`src/rtl/btn_conditioner.sv`:
```
// btn_conditioner: per-channel button front end. Each raw pin is optionally
// inverted, synchronised through two flops, debounced with a stability
// counter, and turned into a clean level, a one-cycle press pulse and a
// long-press flag. Channels share nothing but the clock and reset.
module btn_conditioner #(
   parameter int N_BTN       = 5,
   parameter int DEB_CYCLES  = 500000,
   parameter int HOLD_CYCLES = 100000000,
   parameter bit ACTIVE_LOW  = 1'b1
) (
   input  logic             clk,
   input  logic             rst,
   input  logic [N_BTN-1:0] btn_raw,
   output logic [N_BTN-1:0] btn_level,
   output logic [N_BTN-1:0] btn_pulse,
   output logic [N_BTN-1:0] btn_held
);

   // Debounce counter only needs to reach DEB_CYCLES-1; hold counter must
   // hold HOLD_CYCLES itself so it can saturate there.
   localparam int DW = (DEB_CYCLES > 1) ? $clog2(DEB_CYCLES) : 1;
   localparam int HW = (HOLD_CYCLES > 0) ? $clog2(HOLD_CYCLES + 1) : 1;

   localparam logic [DW-1:0] DEB_LAST = DW'(DEB_CYCLES - 1);
   localparam logic [HW-1:0] HOLD_MAX = HW'(HOLD_CYCLES);

   logic [N_BTN-1:0] w_in;
   logic [N_BTN-1:0] r_sync1;
   logic [N_BTN-1:0] r_sync2;

   // Bring every pin to active-high before it enters the synchroniser.
   always_comb begin
      w_in = btn_raw;
      if (ACTIVE_LOW) begin
         w_in = ~btn_raw;
      end else begin
         w_in = btn_raw;
      end
   end

   // Two-flop synchroniser for all channels.
   always_ff @(posedge clk or negedge rst) begin
      if (!rst) begin
         r_sync1 <= {N_BTN{1'b0}};
         r_sync2 <= {N_BTN{1'b0}};
      end else begin
         r_sync1 <= w_in;
         r_sync2 <= r_sync1;
      end
   end

   for (genvar g = 0; g < N_BTN; g++) begin : g_ch
      logic [DW-1:0] r_deb_cnt;
      logic [DW-1:0] w_deb_nxt;
      logic [HW-1:0] r_hold_cnt;
      logic [HW-1:0] w_hold_nxt;
      logic          r_stable;
      logic          w_stable_nxt;
      logic          r_pulse;
      logic          r_held;

      // Stability counter: a level change is accepted only after the
      // synchronised input has disagreed for DEB_CYCLES edges in a row.
      always_comb begin
         w_stable_nxt = r_stable;
         w_deb_nxt    = {DW{1'b0}};
         if (r_sync2[g] == r_stable) begin
            w_deb_nxt = {DW{1'b0}};
         end else if (r_deb_cnt == DEB_LAST) begin
            w_stable_nxt = r_sync2[g];
            w_deb_nxt    = {DW{1'b0}};
         end else begin
            w_deb_nxt = r_deb_cnt + DW'(1'b1);
         end
      end

      // Hold counter counts edges spent pressed and saturates, never wraps.
      always_comb begin
         w_hold_nxt = {HW{1'b0}};
         if (r_stable) begin
            if (r_hold_cnt == HOLD_MAX) begin
               w_hold_nxt = HOLD_MAX;
            end else begin
               w_hold_nxt = r_hold_cnt + HW'(1'b1);
            end
         end else begin
            w_hold_nxt = {HW{1'b0}};
         end
      end

      // Channel state; pulse and held look at the next level so that they
      // line up with the edge on which btn_level itself changes.
      always_ff @(posedge clk or negedge rst) begin
         if (!rst) begin
            r_deb_cnt  <= {DW{1'b0}};
            r_stable   <= 1'b0;
            r_pulse    <= 1'b0;
            r_hold_cnt <= {HW{1'b0}};
            r_held     <= 1'b0;
         end else begin
            r_deb_cnt  <= w_deb_nxt;
            r_stable   <= w_stable_nxt;
            r_pulse    <= w_stable_nxt & ~r_stable;
            r_hold_cnt <= w_hold_nxt;
            r_held     <= w_stable_nxt & (w_hold_nxt == HOLD_MAX);
         end
      end

      assign btn_level[g] = r_stable;
      assign btn_pulse[g] = r_pulse;
      assign btn_held[g]  = r_held;
   end

endmodule

```
`config.mk`:
```
export PLATFORM = asap7
export DESIGN_NAME = btn_conditioner
export DESIGN_NICKNAME = d
export VERILOG_FILES = /design/src/rtl/btn_conditioner.sv
export SDC_FILE = /design/constraint.sdc
export NUM_CORES = 1
export LEC_CHECK = 0
export BUFFER_PORTS_ARGS = -buffer_cell BUFx2_ASAP7_75t_R
export CAP_MARGIN = 20
export CORE_MARGIN = 2.5
export CORE_UTILIZATION = 32
export CORNER = TC
export DETAILED_ROUTE_END_ITERATION = 10
export PLACE_DENSITY_LB_ADDON = 0.2
export SLEW_MARGIN = 20
export SYNTH_ARGS = -nofsm -noshare
export SYNTH_HDL_FRONTEND = slang
export SYNTH_SLANG_ARGS = --single-unit
```
`constraint.sdc`:
```
# times in ps, capacitances in fF
create_clock -name clk -period 460 [get_ports clk]
set_input_delay 92 -clock clk [delete_from_list [all_inputs] [get_ports clk]]
set_output_delay 92 -clock clk [all_outputs]
set_load 3 [all_outputs]
```
Word-level counts from Yosys, hierarchy flattened
Cells that the tools add are included.
Widths: inputs -> output; s select.
{ "totals": {"register_bits": 255} }
{ "op_classes": {"n_addsub": 10, "eq_ne": 20, "n_mux": 30, "n_bitwise": 16} }
{ "ops": {"columns": ["operator", "n"], "rows": [
  ["$eq 27x27->1 const B", 10],
  ["$mux 27", 10],
  ["$mux 19", 10],
  ["$add 27x1->27 const B", 5],
  ["$add 19x1->19 const B", 5],
  ["$eq 19x19->1 const B", 5],
  ["$and 1x1->1", 10],
  ["$mux 1", 10],
  ["$eq 1x1->1", 5],
  ["$not 1->1", 5],
  ["$not 5->5", 1]
]} }

Longest topological paths before layout
Gate-level depths: netlist of run 1.
{ "logic_depth": {"ltp_word": 5, "depth_mapped": 10, "depth_no_buf": 7} }

Least setup slack after synthesis of run 1
OpenSTA, ideal clock, no wires.
{ "synth_timing": {"path_kind": "reg2reg", "start": "register g_ch[4].r_hold_cnt[0]", "end": "register g_ch[4].r_held", "setup_time_ps": 24.3, "arrival_time_ps": 421.8, "t_required_ps": 435.7, "setup_slack_ps": 13.9, "stages_incl_launch_ff": 9, "path_buffers": 1, "period_less_slack_ps": 446.1, "cell_sequence": "DFFASRHQNx1 -> OR4x1 -> BUFx2 -> OR3x1 -> OR4x1 -> OR4x1 -> OR5x1 -> XOR2x2 -> AND5x1"} }
{ "synth_via": {"elab_chain_cells": 5} }
{ "synth_rtl": {"columns": ["item", "line_no", "source"], "rows": [
  ["start, declared", "55", "logic [HW-1:0] r_hold_cnt;"],
  ["start signal, assigned", "98", "r_hold_cnt <= {HW{1'b0}};"],
  ["start signal, assigned", "104", "r_hold_cnt <= w_hold_nxt;"],
  ["$add 27x1->27 / $eq 27x27->1 (equally long branches)", "84, 81", null],
  ["$mux 27 (*)", "81", "if (r_hold_cnt == HOLD_MAX) begin"],
  ["$mux 27 (*)", "80", "if (r_stable) begin"],
  ["$eq 27x27->1 (*)", "105", "r_held <= w_stable_nxt & (w_hold_nxt == HOLD_MAX);"],
  ["$and 1x1->1 (*)", "105", null],
  ["end signal, assigned", "105", null],
  ["end, declared", "60", "logic r_held;"]
]} }
Every way passes the cells marked *; elsewhere a longest branch is shown, timed or not.

Worst setup path after layout of run 1
{ "layout_timing": {"start": "register g_ch[3].r_deb_cnt[2]", "end": "register g_ch[3].r_deb_cnt[18]"} }
{ "layout_via": {"elab_chain_cells": 3} }
{ "layout_rtl": {"columns": ["item", "line_no", "source"], "rows": [
  ["start, declared", "53", "logic [DW-1:0] r_deb_cnt;"],
  ["start signal, assigned", "95", "r_deb_cnt <= {DW{1'b0}};"],
  ["start signal, assigned", "101", "r_deb_cnt <= w_deb_nxt;"],
  ["$add 19x1->19 / $eq 19x19->1 (equally long branches)", "73, 69", null],
  ["$mux 19 (*)", "69", "end else if (r_deb_cnt == DEB_LAST) begin"],
  ["$mux 19 (*)", "67", "if (r_sync2[g] == r_stable) begin"],
  ["via g_ch[3].w_deb_nxt[18]", "54", "logic [DW-1:0] w_deb_nxt;"]
]} }
The timed path passes the listed nets; every way through them passes the cells marked *.

==> summary.txt, run 1 <==
GRT
  – GR Util All Layers: 0.0445
  – GRT overflow: 0
  – First-pass GRT wire length: 5.32 mm
  – Largest net degree at the start of global routing: 112
  – Vias in the first global route: 10900

Min path
  – Hold Crit Class: in -> async

Synthesis
  – Main combinational cell family by area after synthesis: simple AND/OR/NAND/NOR gates
  – Xor/xnor share of the synthesized area: 0.0728
  – Count of state elements after synthesis: 255
  – Cell Area, Synth: between 150 and 200 um^2
  – Area share of fa/ha/maj cells after synthesis: 0
  – Synth area leader: DFFASRHQNx1
  – Post-synthesis sequential area ratio: 0.509
  – Syn Area/Cell: between 0.15 and 0.2 um^2
  – Yosys top cell area share: 0.509
  – FFs w/ async S/R, synth: 1.00
  – Synth Warn #: 1
  – Simple-gate share of the synthesized area: 0.315
  – Synth Instances: 1232
  – Distinct cells, synth: 29
  – Synth Flop Type: DFFASRHQNx1
  – Post-synthesis compound-gate area fraction: 0.0594
  – Largest cells by area after synthesis: DFFASRHQNx1, AND3x1, NAND2x1

Power and ir drop
  – Sequential share of power: 0.398
  – Power Dens Cells: 4420 mW/mm^2
  – PnR Total Power: 0.000940 W
  – Sw Share: 0.293
  – P_sw: 0.000276 W
  – Max rail drop VDD: 0.00196 V
  – Comb pwr share: 0.048
  – Clock network power share: 0.554
  – Leak: 145 nW
  – Int Power: approximately 0.00066 W

Clocking
  – CTS Root Cell: BUFx8
  – H-tree depth: 1
  – Num CTS Buffers: 17
  – Clk pin slew, worst setup/hold paths: 19 ps
  – Post_cts resized: 0
  – CTS Sinks: between 200 and 300
  – TritonCTS clock tree: done
  – Post-CTS setup repair buffer count: 0
  – Post-CTS Hold Buffers: 0
  – CTS max path bufs: 3
  – Worst skew pair latency: 87 ps

Setup path
  – Crit path capture type: flop
  – Reg2reg start: g_ch[3].r_deb_cnt[2]
  – Crit path launch type: flop
  – Crit Path Class: reg -> reg
  – Worst endpoint required time: approximately 530 ps
  – Worst R2R Path Depth: 7
  – R2R Path End: g_ch[3].r_deb_cnt[18]
  – Worst Path Arrival: 495 ps
  – Flop2flop setup slack: between 30 and 40 ps
  – CP Max Fanout: 5

Die
  – CORE AREA: 584 um^2
  – Die Ht: 29.4 um
  – Die width: about 30 um
  – Io pins: 22
  – Starting density of the core: 0.325
  – DIE AREA: between 800 and 900 um^2
  – Cell Rows: 89

Timing
  – Final setup vio count: 0
  – Slew Limit Headroom: 0.415
  – Final period util: 0.927
  – RSZ-0062 raised after global routing: no
  – Max-slew violation count: 0
  – Setup TNS: 0 ps
  – Worst Tran Pin Value: 187 ps
  – F_max: 2.35 GHz
  – Clk_skew: 9.81 ps
  – Fin. Hold Viols: 0
  – Minimum clock period: 426 ps

Detailed routing
  – Routed WL: between 3 and 4 mm
  – DR iter-0 viols: ~240
  – Detailed Routing Iterations Pass 1: 3
  – DR vias: between 10000 and 15000
  – Routed len/inst: 1.92 um
  – ANT nets after route: 0
  – DRC: 0
  – Vias per cell: 6.96

Placed design
  – GPL Wtd Cong: 0.519
  – Dpl hpwl: 2.21 mm
  – IO Port Bufs: 21

Layout
  – P&R area growth vs syn: 12.1%
  – Nets@finish: 1503
  – Antenna diodes: 0
  – Layout cell share with drive strength beyond 1: 0.194

Outcome
  – Outcome: complete, no violations

Flow run
  – Max Cap Viol: 0
cells in the final DEF (no fill, tap or decap), drive strengths merged:
master     instances
NAND2             98
XNOR2             41
AO221              1
INV              100
OR2               50
AND4              36
NAND3              3
OA31               2
XOR2              45
AND5              29
NOR2              50
OA21              13
AND2              52
OA211             14
NOR3               9
AO21              10
OR5               18
OR4               57
AO31               1
AOI221             1
AND3             141
OR3               98
TIEHI            255
AOI21              7
OAI21             48
BUF               72
DFFASRHQN        255
cell families after synthesis:
logic type	after synthesis
compound gates	97
xor+xnor	86
simple gates	641
buf+inv	152
other cells	1
flops	255
registers in the layout, summed over array words and instances, names as in the netlist:
signal	flops
g_ch.r_deb_cnt	95
r_sync1	5
g_ch.r_pulse	5
r_sync2	5
g_ch.r_held	5
g_ch.r_stable	5
g_ch.r_hold_cnt	135
synth_stat cells, types with 36 or more instances:
library cell,n
DFFASRHQNx1,255
OR2x2,50
NOR2x1,50
AND4x1,36
XOR2x2,45
NAND2x1,98
BUFx2,55
OR4x1,57
AND3x1,141
INVx1,97
AND2x2,51
XNOR2x2,40
OAI21x1,48
OR3x1,98
routing by layer:
layer | vias up | track usage | wire length [um]
M1 | 4519 | - | -
M2 | 6882 | 0.109 | 1410
M3 | 273 | 0.0910 | 1630
M4 | 45 | 0.00680 | 133
M5 | 0 | 0.00886 | 62
M6 | 0 | 0 | 0
M7 | - | 0 | 0
cell type report:
class | instances | area, um^2
clock buffer | 26 | 6.30
timing repair buffer | 46 | 4.05
tie | 255 | 11.2
clock inverter | 3 | 0.248
fill | 2767 | 371
inverter | 97 | 4.24
tap | 178 | 5.19
sequential | 255 | 96.7
multi-input combinational | 824 | 84.8
worst max-delay path by stage:
stage,slack [ps],end,start
global route,19,btn_level[1],g_ch[1].r_stable
floorplan,14,g_ch[4].r_held,g_ch[4].r_hold_cnt[0]
detailed placement,36,g_ch[4].r_held,g_ch[4].r_hold_cnt[6]
global placement,38,g_ch[4].r_held,g_ch[4].r_hold_cnt[6]
CTS,30,btn_level[1],g_ch[1].r_stable
finish,34,g_ch[3].r_deb_cnt[18],g_ch[3].r_deb_cnt[2]
power by group through the flow:
stage / combinational [W] / sequential (W) / clock (W)
finish: 0.0000450 / 0.000374 / 0.000521
global route: 0.0000493 / 0.000374 / 0.000552
CTS: 0.0000453 / 0.000374 / 0.000535
detailed placement: 0.0000452 / 0.000383 / 0
global placement: 0.0000450 / 0.000383 / 0
floorplan: 0.0000278 / 0.000383 / 0
metrics by stage:
stage	utilization	instances	instance area, um^2	hold WS (ps)	worst slack, ps
2_1_floorplan	-	1486	201	46.6	13.9
3_3_place_gp	0.353	1655	206	47.2	37.5
3_5_place_dp	0.353	1655	206	47.2	36.3
4_1_cts	0.364	1684	213	6.14	30.3
5_1_grt	0.364	1684	213	5.25	19.3
6_report	0.364	1684	213	9.75	33.7
worst max-delay path, cell delays in order (launching register included):
cell         delay (ps)
DFFASRHQNx1          72
OR5x1                65
OR5x1                68
OR4x1                54
OR3x1                47
OR4x1                48
XOR2x2               36
AND2x2               19
Power figures use the tool's default switching activity.
==> run 2: changes to the inputs <==
- ABC_AREA: default -> 1
==> run 2 against run 1 <==
Net effect: routed wire length grew 25%; register-to-register slack improved by 63 ps; largest cell class is now multi-input combinational cells; worst setup slack improved by 0.99 ps; largest power group unchanged; worst hold slack worse by 0.18 ps.
==> summary.txt, run 2 <==
Timing
  – Worst Tran Pin Value: 201 ps (was 187 ps)
  – Final period util: 0.925 (was 0.927)
  – Fin. Hold Viols: 0 (unchanged)
  – Smallest hold slack: 9.57 ps (was 9.75 ps)
  – Minimum clock period: 425 ps (was 426 ps)
  – Slew Limit Headroom: 0.373 (was 0.415)
  – RSZ-0062 raised after global routing: no (unchanged)
  – Final setup vio count: 0 (unchanged)
  – Max-slew violation count: 0 (unchanged)
  – Clk_skew: 8.62 ps (was 9.81 ps)
  – F_max: 2.35 GHz (about the same)
  – Final Worst Setup Slack: 34.7 ps (was 33.7 ps)
  – Setup TNS: 0 ps (unchanged)

Power and ir drop
  – Sw Share: 0.312 (was 0.293)
  – Leak: 169 nW (was 145 nW)
  – PnR Total Power: 0.000943 W (was 0.000940 W)
  – Max rail drop VDD: 0.00512 V (was 0.00196 V)
  – Clock network power share: 0.558 (was 0.554)
  – P_sw: 0.000294 W (was 0.000276 W)
  – Int Power: 0.000649 W (was 0.000665 W)
  – Comb pwr share: 0.049 (was 0.048)
  – Sequential share of power: 0.394 (was 0.398)
  – Power Dens Cells: 3630 mW/mm^2 (was 4420 mW/mm^2)

Setup path
  – CP max-delay cell: INVx1 (was DFFASRHQNx1)
  – Crit path launch type: flop (unchanged)
  – WP buf/inv: 4 (was 0)
  – Slowest stage delay, CP: 67 ps (was 72 ps)
  – Worst endpoint required time: 368 ps (was 529 ps)
  – Crit Path Class: reg -> out (was reg -> reg)
  – Crit path capture type: output pin (was flop)
  – CP Cell Sequence: BUFx3 -> INVx1 -> BUFx3 -> BUFx2 (was OR5x1 -> OR5x1 -> OR4x1 -> OR3x1 -> OR4x1 -> XOR2x2 -> AND2x2)
  – CP top delay family: buffers and inverters (was simple AND/OR/NAND/NOR gates)
  – CP Max Fanout: 14 (was 5)
  – Worst Path Arrival: 333 ps (was 495 ps)
  – Most Frequent Cell on Critical Path: BUFx3

Clocking
  – Post-CTS Hold Buffers: 0 (unchanged)
  – CTS max path bufs: 3 (unchanged)
  – CTS Sinks: 255 (unchanged)
  – TritonCTS clock tree: done (unchanged)
  – Worst skew pair latency: 87 ps (about the same)
  – H-tree depth: 1 (unchanged)
  – Clk pin slew, worst setup/hold paths: 17 ps (was 19 ps)
  – Post-CTS setup repair buffer count: 0 (unchanged)
  – Post_cts resized: 0 (unchanged)
  – CTS Root Cell: BUFx8 (unchanged)
  – Num CTS Buffers: 17 (unchanged)

Synthesis
  – Count of state elements after synthesis: 255 (unchanged)
  – Synth Instances: 1774 (was 1232)
  – Largest cells by area after synthesis: DFFASRHQNx1, NOR2x1, NAND2x1 (was DFFASRHQNx1, AND3x1, NAND2x1)
  – FFs w/ async S/R, synth: 1.00 (unchanged)
  – Synth cell count leaders: INVx1, NOR2x1, DFFASRHQNx1 (was DFFASRHQNx1, AND3x1, NAND2x1, OR3x1, INVx1)
  – Post-synthesis sequential area ratio: 0.411 (was 0.509)
  – Most frequent cell after synthesis: INVx1 (was DFFASRHQNx1)
  – Distinct cells, synth: 35 (was 29)
  – Syn Area/Cell: 0.133 um^2 (was 0.154 um^2)
  – Yosys top cell area share: 0.411 (was 0.509)
  – Synth Flop Type: DFFASRHQNx1 (unchanged)
  – Synth Warn #: 1 (unchanged)
  – Synth area leader: DFFASRHQNx1 (unchanged)
  – Cell Area, Synth: 235 um^2 (was 190 um^2)

Die
  – Die Ht: 32.1 um (was 29.4 um)
  – Io pins: 22 (unchanged)
  – Starting density of the core: 0.325 (about the same)
  – Die width: 32.1 um (was 29.4 um)
  – DIE AREA: 0.00103 mm^2 (was 862 um^2)
  – Cell Rows: 99 (was 89)
  – CORE AREA: 723 um^2 (was 584 um^2)

Detailed routing
  – Detailed Routing Iterations Pass 1: 4 (was 3)
  – Routed WL: 4.03 mm (was 3.23 mm)
  – DRC: 0 (unchanged)
  – Routed len/inst: 1.76 um (was 1.92 um)
  – DR iter-0 viols: 269 (was 235)
  – DR vias: 14400 (was 11700)
  – Vias per cell: 6.29 (was 6.96)
  – ANT nets after route: 0 (unchanged)

Layout
  – Layout cell share with drive strength beyond 1: 0.132 (was 0.194)
  – Commonest non-fill, non-tap cell in the layout: INVx1
  – Antenna diodes: 0 (unchanged)
  – P&R area growth vs syn: 10.4% (was 12.1%)
  – Most frequent cells in the layout: INVx1, NOR2x1, DFFASRHQNx1, TIEHIx1, NAND2x1 (was DFFASRHQNx1, TIEHIx1, AND3x1)
  – Nets@finish: 2037 (was 1503)
  – Filler cells: 3576 (was 2767)
  – Non-Filler Instances: 2288 (was 1684)
  – Top Registers: g_ch.r_hold_cnt x135, g_ch.r_deb_cnt x95 (unchanged)
  – Largest Register: g_ch.r_hold_cnt (unchanged)
  – Number of flip-flops in the largest register: 135 (unchanged)

Outcome
  – Outcome: complete, no violations (unchanged)

Placed design
  – Placed Instances: 2259 (was 1655)
  – IO Port Bufs: 21 (unchanged)
  – GPL Wtd Cong: 0.542 (was 0.519)
  – Dpl hpwl: 3.03 mm (was 2.21 mm)
  – Pre-CTS setup slack: 102 ps (was 36.3 ps)

Flow run
  – Max Cap Viol: 0 (unchanged)

GRT
  – GR Util All Layers: 0.0463 (was 0.0445)
  – GRT overflow: 0 (unchanged)
  – Largest net degree at the start of global routing: 75 (was 112)
  – Vias in the first global route: 13600 (was 10900)
  – First-pass GRT wire length: 6.61 mm (was 5.32 mm)

Min path
  – Hold Crit Class: in -> reg (was in -> async)
-- run 2: cell types whose count changed after synthesis, sizes merged, moves of 33 or more --
| cell | change |
|---|---|
| XOR2 | -34 |
| AND2 | +43 |
| NAND2 | +167 |
| NAND3 | +62 |
| INV | +184 |
| NOR3 | +33 |
| NOR2 | +237 |
| OR4 | -45 |
| AO21 | +36 |
| OR2 | -44 |
| AOI21 | +54 |
| OR3 | -77 |
-- run 2: worst paths after layout --
kind	start	endpoint	slack, ps	cells past startpoint
setup reg to reg	g_ch[0].r_hold_cnt[0]	g_ch[0].r_held	97	11
setup / recovery	g_ch[1].r_stable	btn_level[1]	35	4
hold reg to reg	r_sync1[1]	r_sync2[1]	47	1
min in group asynchronous	rst	g_ch[4].r_held	15	1
max in group asynchronous	rst	g_ch[1].r_deb_cnt[14]	318	2
hold / removal	btn_raw[1]	r_sync1[1]	10	2
-- run 2: worst reg2reg max path: stages (launching register included) --
cell and delay [ps]:
DFFASRHQNx1 88, NOR2x2 26, NAND2x2 28, NOR2x2 32
NAND2x2 28, NOR2x2 26, AND2x4 29, NAND2x2 14
OAI21x1 13, NAND2x1 25, NAND3x2 17, NOR3x2 14
-- run 2: cells by family after synthesis --
family | count (synthesis) | synth area share
AO/OA/AOI/OAI | 211 | 0.0979
other | 1 | 0.000186
AND/OR/NAND/NOR | 953 | 0.405
XOR/XNOR | 23 | 0.0157
flip-flops | 255 | 0.411
buffers and inverters | 331 | 0.0704
-- run 2: through the flow --
stage	cell area, um^2	util
final	260	0.359
after global routing	260	0.359
after CTS	260	0.359
after detailed placement	252	0.349
after global placement	252	0.349
after floorplan	246	-
-- run 2: area by class of cell --
cell class	count	area, um^2	area share
Tie cell	255	11.2	0.0430
Sequential cell	255	96.7	0.372
Inverter	281	12.5	0.0482
Clock inverter	9	1.78	0.00685
Tap cell	248	7.23	0.0278
Timing Repair Buffer	33	2.86	0.0110
Multi-Input combinational cell	1187	122	0.469
Clock buffer	20	5.63	0.0217
-- run 2: power by group through the flow --
| stage | logic [W] | registers [W] | clock network (W) |
|---|---|---|---|
| 6_report | 0.0000458 | 0.000371 | 0.000526 |
| 5_1_grt | 0.0000503 | 0.000370 | 0.000562 |
| 2_1_floorplan | 0.0000287 | 0.000380 | 0 |
| 3_3_place_gp | 0.0000459 | 0.000381 | 0 |
| 3_5_place_dp | 0.0000460 | 0.000381 | 0 |
| 4_1_cts | 0.0000460 | 0.000371 | 0.000543 |
-- run 2: per-layer routing --
layer	routed length [um]	vias up	track usage
M2	1780	8233	0.113
M3	2040	307	0.0968
M5	64	0	0.00646
M1	-	5808	-
M7	0	-	0
M6	0	0	0
M4	155	42	0.00775
==> run 3: changes to the inputs <==
- clock period: 460 -> 524 ps (I/O delays scaled with it)
==> run 3 against run 2 <==
Net effect: sequential share of layout area shrank 0.063 points; sequential cell count unchanged; critical path depth unchanged; clock skew about the same; first-iteration DRC count shrank 9.3%; count of clock-buffer cells in the layout is 5 higher; clock power decreased by 5.3%; worst setup slack gained 53 ps; combinational power fell by 9.8%; via count rose by 0.64%; highest routed layer unchanged.
==> summary.txt, run 3 (synthesis gave the netlist of run 2 again) <==
Timing
  – F_max: 2.29 GHz
  – Minimum clock period: 436 ps
  – Max-slew violation count: 0 (unchanged)
  – Final period util: 0.833
  – Clk_skew: 8.58 ps (was 8.62 ps)
  – RSZ-0062 raised after global routing: no (unchanged)
  – Worst Tran Pin Value: 132 ps (was 201 ps)
  – Slew Limit Headroom: 0.589 (was 0.373)
  – Fin. Hold Viols: 0 (unchanged)
  – Setup TNS: 0 ps (unchanged)
  – Smallest hold slack: 20.2 ps (was 9.57 ps)
  – Final setup vio count: 0 (unchanged)

Setup path
  – Reg2reg start: g_ch[0].r_hold_cnt[1] (was g_ch[0].r_hold_cnt[0])
  – Worst endpoint required time: 419 ps (was 368 ps)
  – Crit path capture type: output pin (unchanged)
  – CP Max Fanout: 12 (was 14)
  – Worst R2R Path Depth: 11 (unchanged)
  – Flop2flop setup slack: 163 ps (was 97 ps)
  – Crit Path Class: reg -> out (unchanged)
  – CP startpoint: g_ch[4].r_stable (was g_ch[1].r_stable)
  – Crit path launch type: flop (unchanged)
  – Worst Path Arrival: 332 ps (was 333 ps)
  – R2R Path End: g_ch[0].r_held (unchanged)

Clocking
  – CTS max path bufs: 3 (unchanged)
  – Num CTS Buffers: 18 (was 17)
  – Clk pin slew, worst setup/hold paths: 15 ps (was 17 ps)
  – Post-CTS setup repair buffer count: 0 (unchanged)
  – Post_cts resized: 0 (unchanged)
  – Worst skew pair latency: 89 ps (was 87 ps)
  – Post-CTS Hold Buffers: 0 (unchanged)
  – TritonCTS clock tree: done (unchanged)
  – CTS Root Cell: BUFx8 (unchanged)
  – H-tree depth: 1 (unchanged)
  – CTS Sinks: 255 (unchanged)

Detailed routing
  – Routed len/inst: 1.79 um (was 1.76 um)
  – Detailed Routing Iterations Pass 1: 4 (unchanged)
  – Routed WL: 4.09 mm (was 4.03 mm)
  – Vias per cell: 6.32 (was 6.29)
  – DR iter-0 viols: 244 (was 269)
  – DR vias: 14500 (was 14400)
  – DRC: 0 (unchanged)
  – ANT nets after route: 0 (unchanged)

GRT
  – GRT overflow: 0 (unchanged)
  – Largest net degree at the start of global routing: 104 (was 75)
  – Vias in the first global route: 13800 (was 13600)
  – GR Util All Layers: 0.0473 (was 0.0463)
  – First-pass GRT wire length: 6.74 mm (was 6.61 mm)

Layout
  – Antenna diodes: 0 (unchanged)
  – Most frequent cells in the layout: INVx1, NOR2x1, DFFASRHQNx1, TIEHIx1, NAND2x1 (unchanged)
  – P&R area growth vs syn: 10.6% (was 10.4%)
  – Largest Register: g_ch.r_hold_cnt (unchanged)
  – Layout cell share with drive strength beyond 1: 0.134 (was 0.132)
  – Nets@finish: 2040 (was 2037)
  – Top Registers: g_ch.r_hold_cnt x135, g_ch.r_deb_cnt x95 (unchanged)
  – Number of flip-flops in the largest register: 135 (unchanged)
  – Filler cells: 3636 (was 3576)
  – Commonest non-fill, non-tap cell in the layout: INVx1 (unchanged)

Power and ir drop
  – Clock network power share: 0.576 (was 0.558)
  – Sequential share of power: 0.377 (was 0.394)
  – Int Power: 0.000608 W (was 0.000649 W)
  – Leak: 171 nW (was 169 nW)
  – Sw Share: 0.297 (was 0.312)
  – Max rail drop VDD: 0.00379 V (was 0.00512 V)
  – P_sw: 0.000258 W (was 0.000294 W)
  – Power Dens Cells: 3330 mW/mm^2 (was 3630 mW/mm^2)
  – PnR Total Power: 0.000866 W (was 0.000943 W)
  – Comb pwr share: 0.048 (was 0.049)

Die
  – Die width: 32.1 um (unchanged)
  – CORE AREA: 723 um^2 (unchanged)
  – Starting density of the core: 0.325 (unchanged)
  – Io pins: 22 (unchanged)
  – DIE AREA: 0.00103 mm^2 (unchanged)
  – Die Ht: 32.1 um (unchanged)
  – Cell Rows: 99 (unchanged)

Placed design
  – GPL Wtd Cong: 0.543 (was 0.542)
  – IO Port Bufs: 21 (unchanged)
  – Dpl hpwl: 3.04 mm (was 3.03 mm)

Outcome
  – Outcome: complete, no violations (unchanged)

Min path
  – Hold Crit Class: in -> async (was in -> reg)

Flow run
  – Max Cap Viol: 0 (unchanged)
## run 3: power groups by stage
| stage | logic (W) | clock network, W | registers [W] |
|---|---|---|---|
| 6_report | 0.0000413 | 0.000498 | 0.000326 |
| 2_1_floorplan | 0.0000252 | 0 | 0.000334 |
| 3_3_place_gp | 0.0000402 | 0 | 0.000334 |
| 4_1_cts | 0.0000405 | 0.000511 | 0.000326 |
| 5_1_grt | 0.0000454 | 0.000529 | 0.000326 |
| 3_5_place_dp | 0.0000405 | 0 | 0.000334 |
## run 3: critical path: stages, from the launching register on
cell,delay [ps]
DFFASRHQNx1,55
BUFx3,36
INVx1,62
BUFx3,53
BUFx2,34
## run 3: through the flow
step / instance area, um^2 / util / instances / setup slack [ps]
final: 260 / 0.360 / 2293 / 87.7
after global routing: 260 / 0.360 / 2293 / 70.5
after CTS: 260 / 0.359 / 2292 / 77.2
after detailed placement: 252 / 0.349 / 2260 / 164
after global placement: 252 / 0.349 / 2260 / 169
after floorplan: 246 / - / 2028 / 187
## run 3: worst max path at each step
stage | cells after the start | slack, ps | end
global route | 4 | 70 | btn_level[4]
detailed placement | 11 | 164 | g_ch[0].r_held
CTS | 4 | 77 | btn_level[4]
floorplan | 11 | 187 | g_ch[0].r_held
global placement | 11 | 169 | g_ch[0].r_held
finish | 4 | 88 | btn_level[4]
## run 3: layout make-up
class | count | area [um^2] | share of cell area
well taps | 248 | 7.23 | 0.0278
tie cells | 255 | 11.2 | 0.0429
clock inverters | 7 | 0.627 | 0.00241
flip-flops and latches | 255 | 96.7 | 0.372
repair buffers | 35 | 3.32 | 0.0128
inverters | 281 | 12.5 | 0.0481
multi-input cells | 1187 | 122 | 0.468
clock buffers | 25 | 6.75 | 0.0260
## run 3: per-layer routing
layer  up-vias  track usage  share of wire  wire [um]
M1        5816            -              -          -
M2        8308        0.115           0.44       1790
M3         315       0.0992           0.51       2080
M4          43      0.00771          0.039        158
M5           0      0.00604          0.015         62
M6           0            0              0          0
M7           -            0              0          0
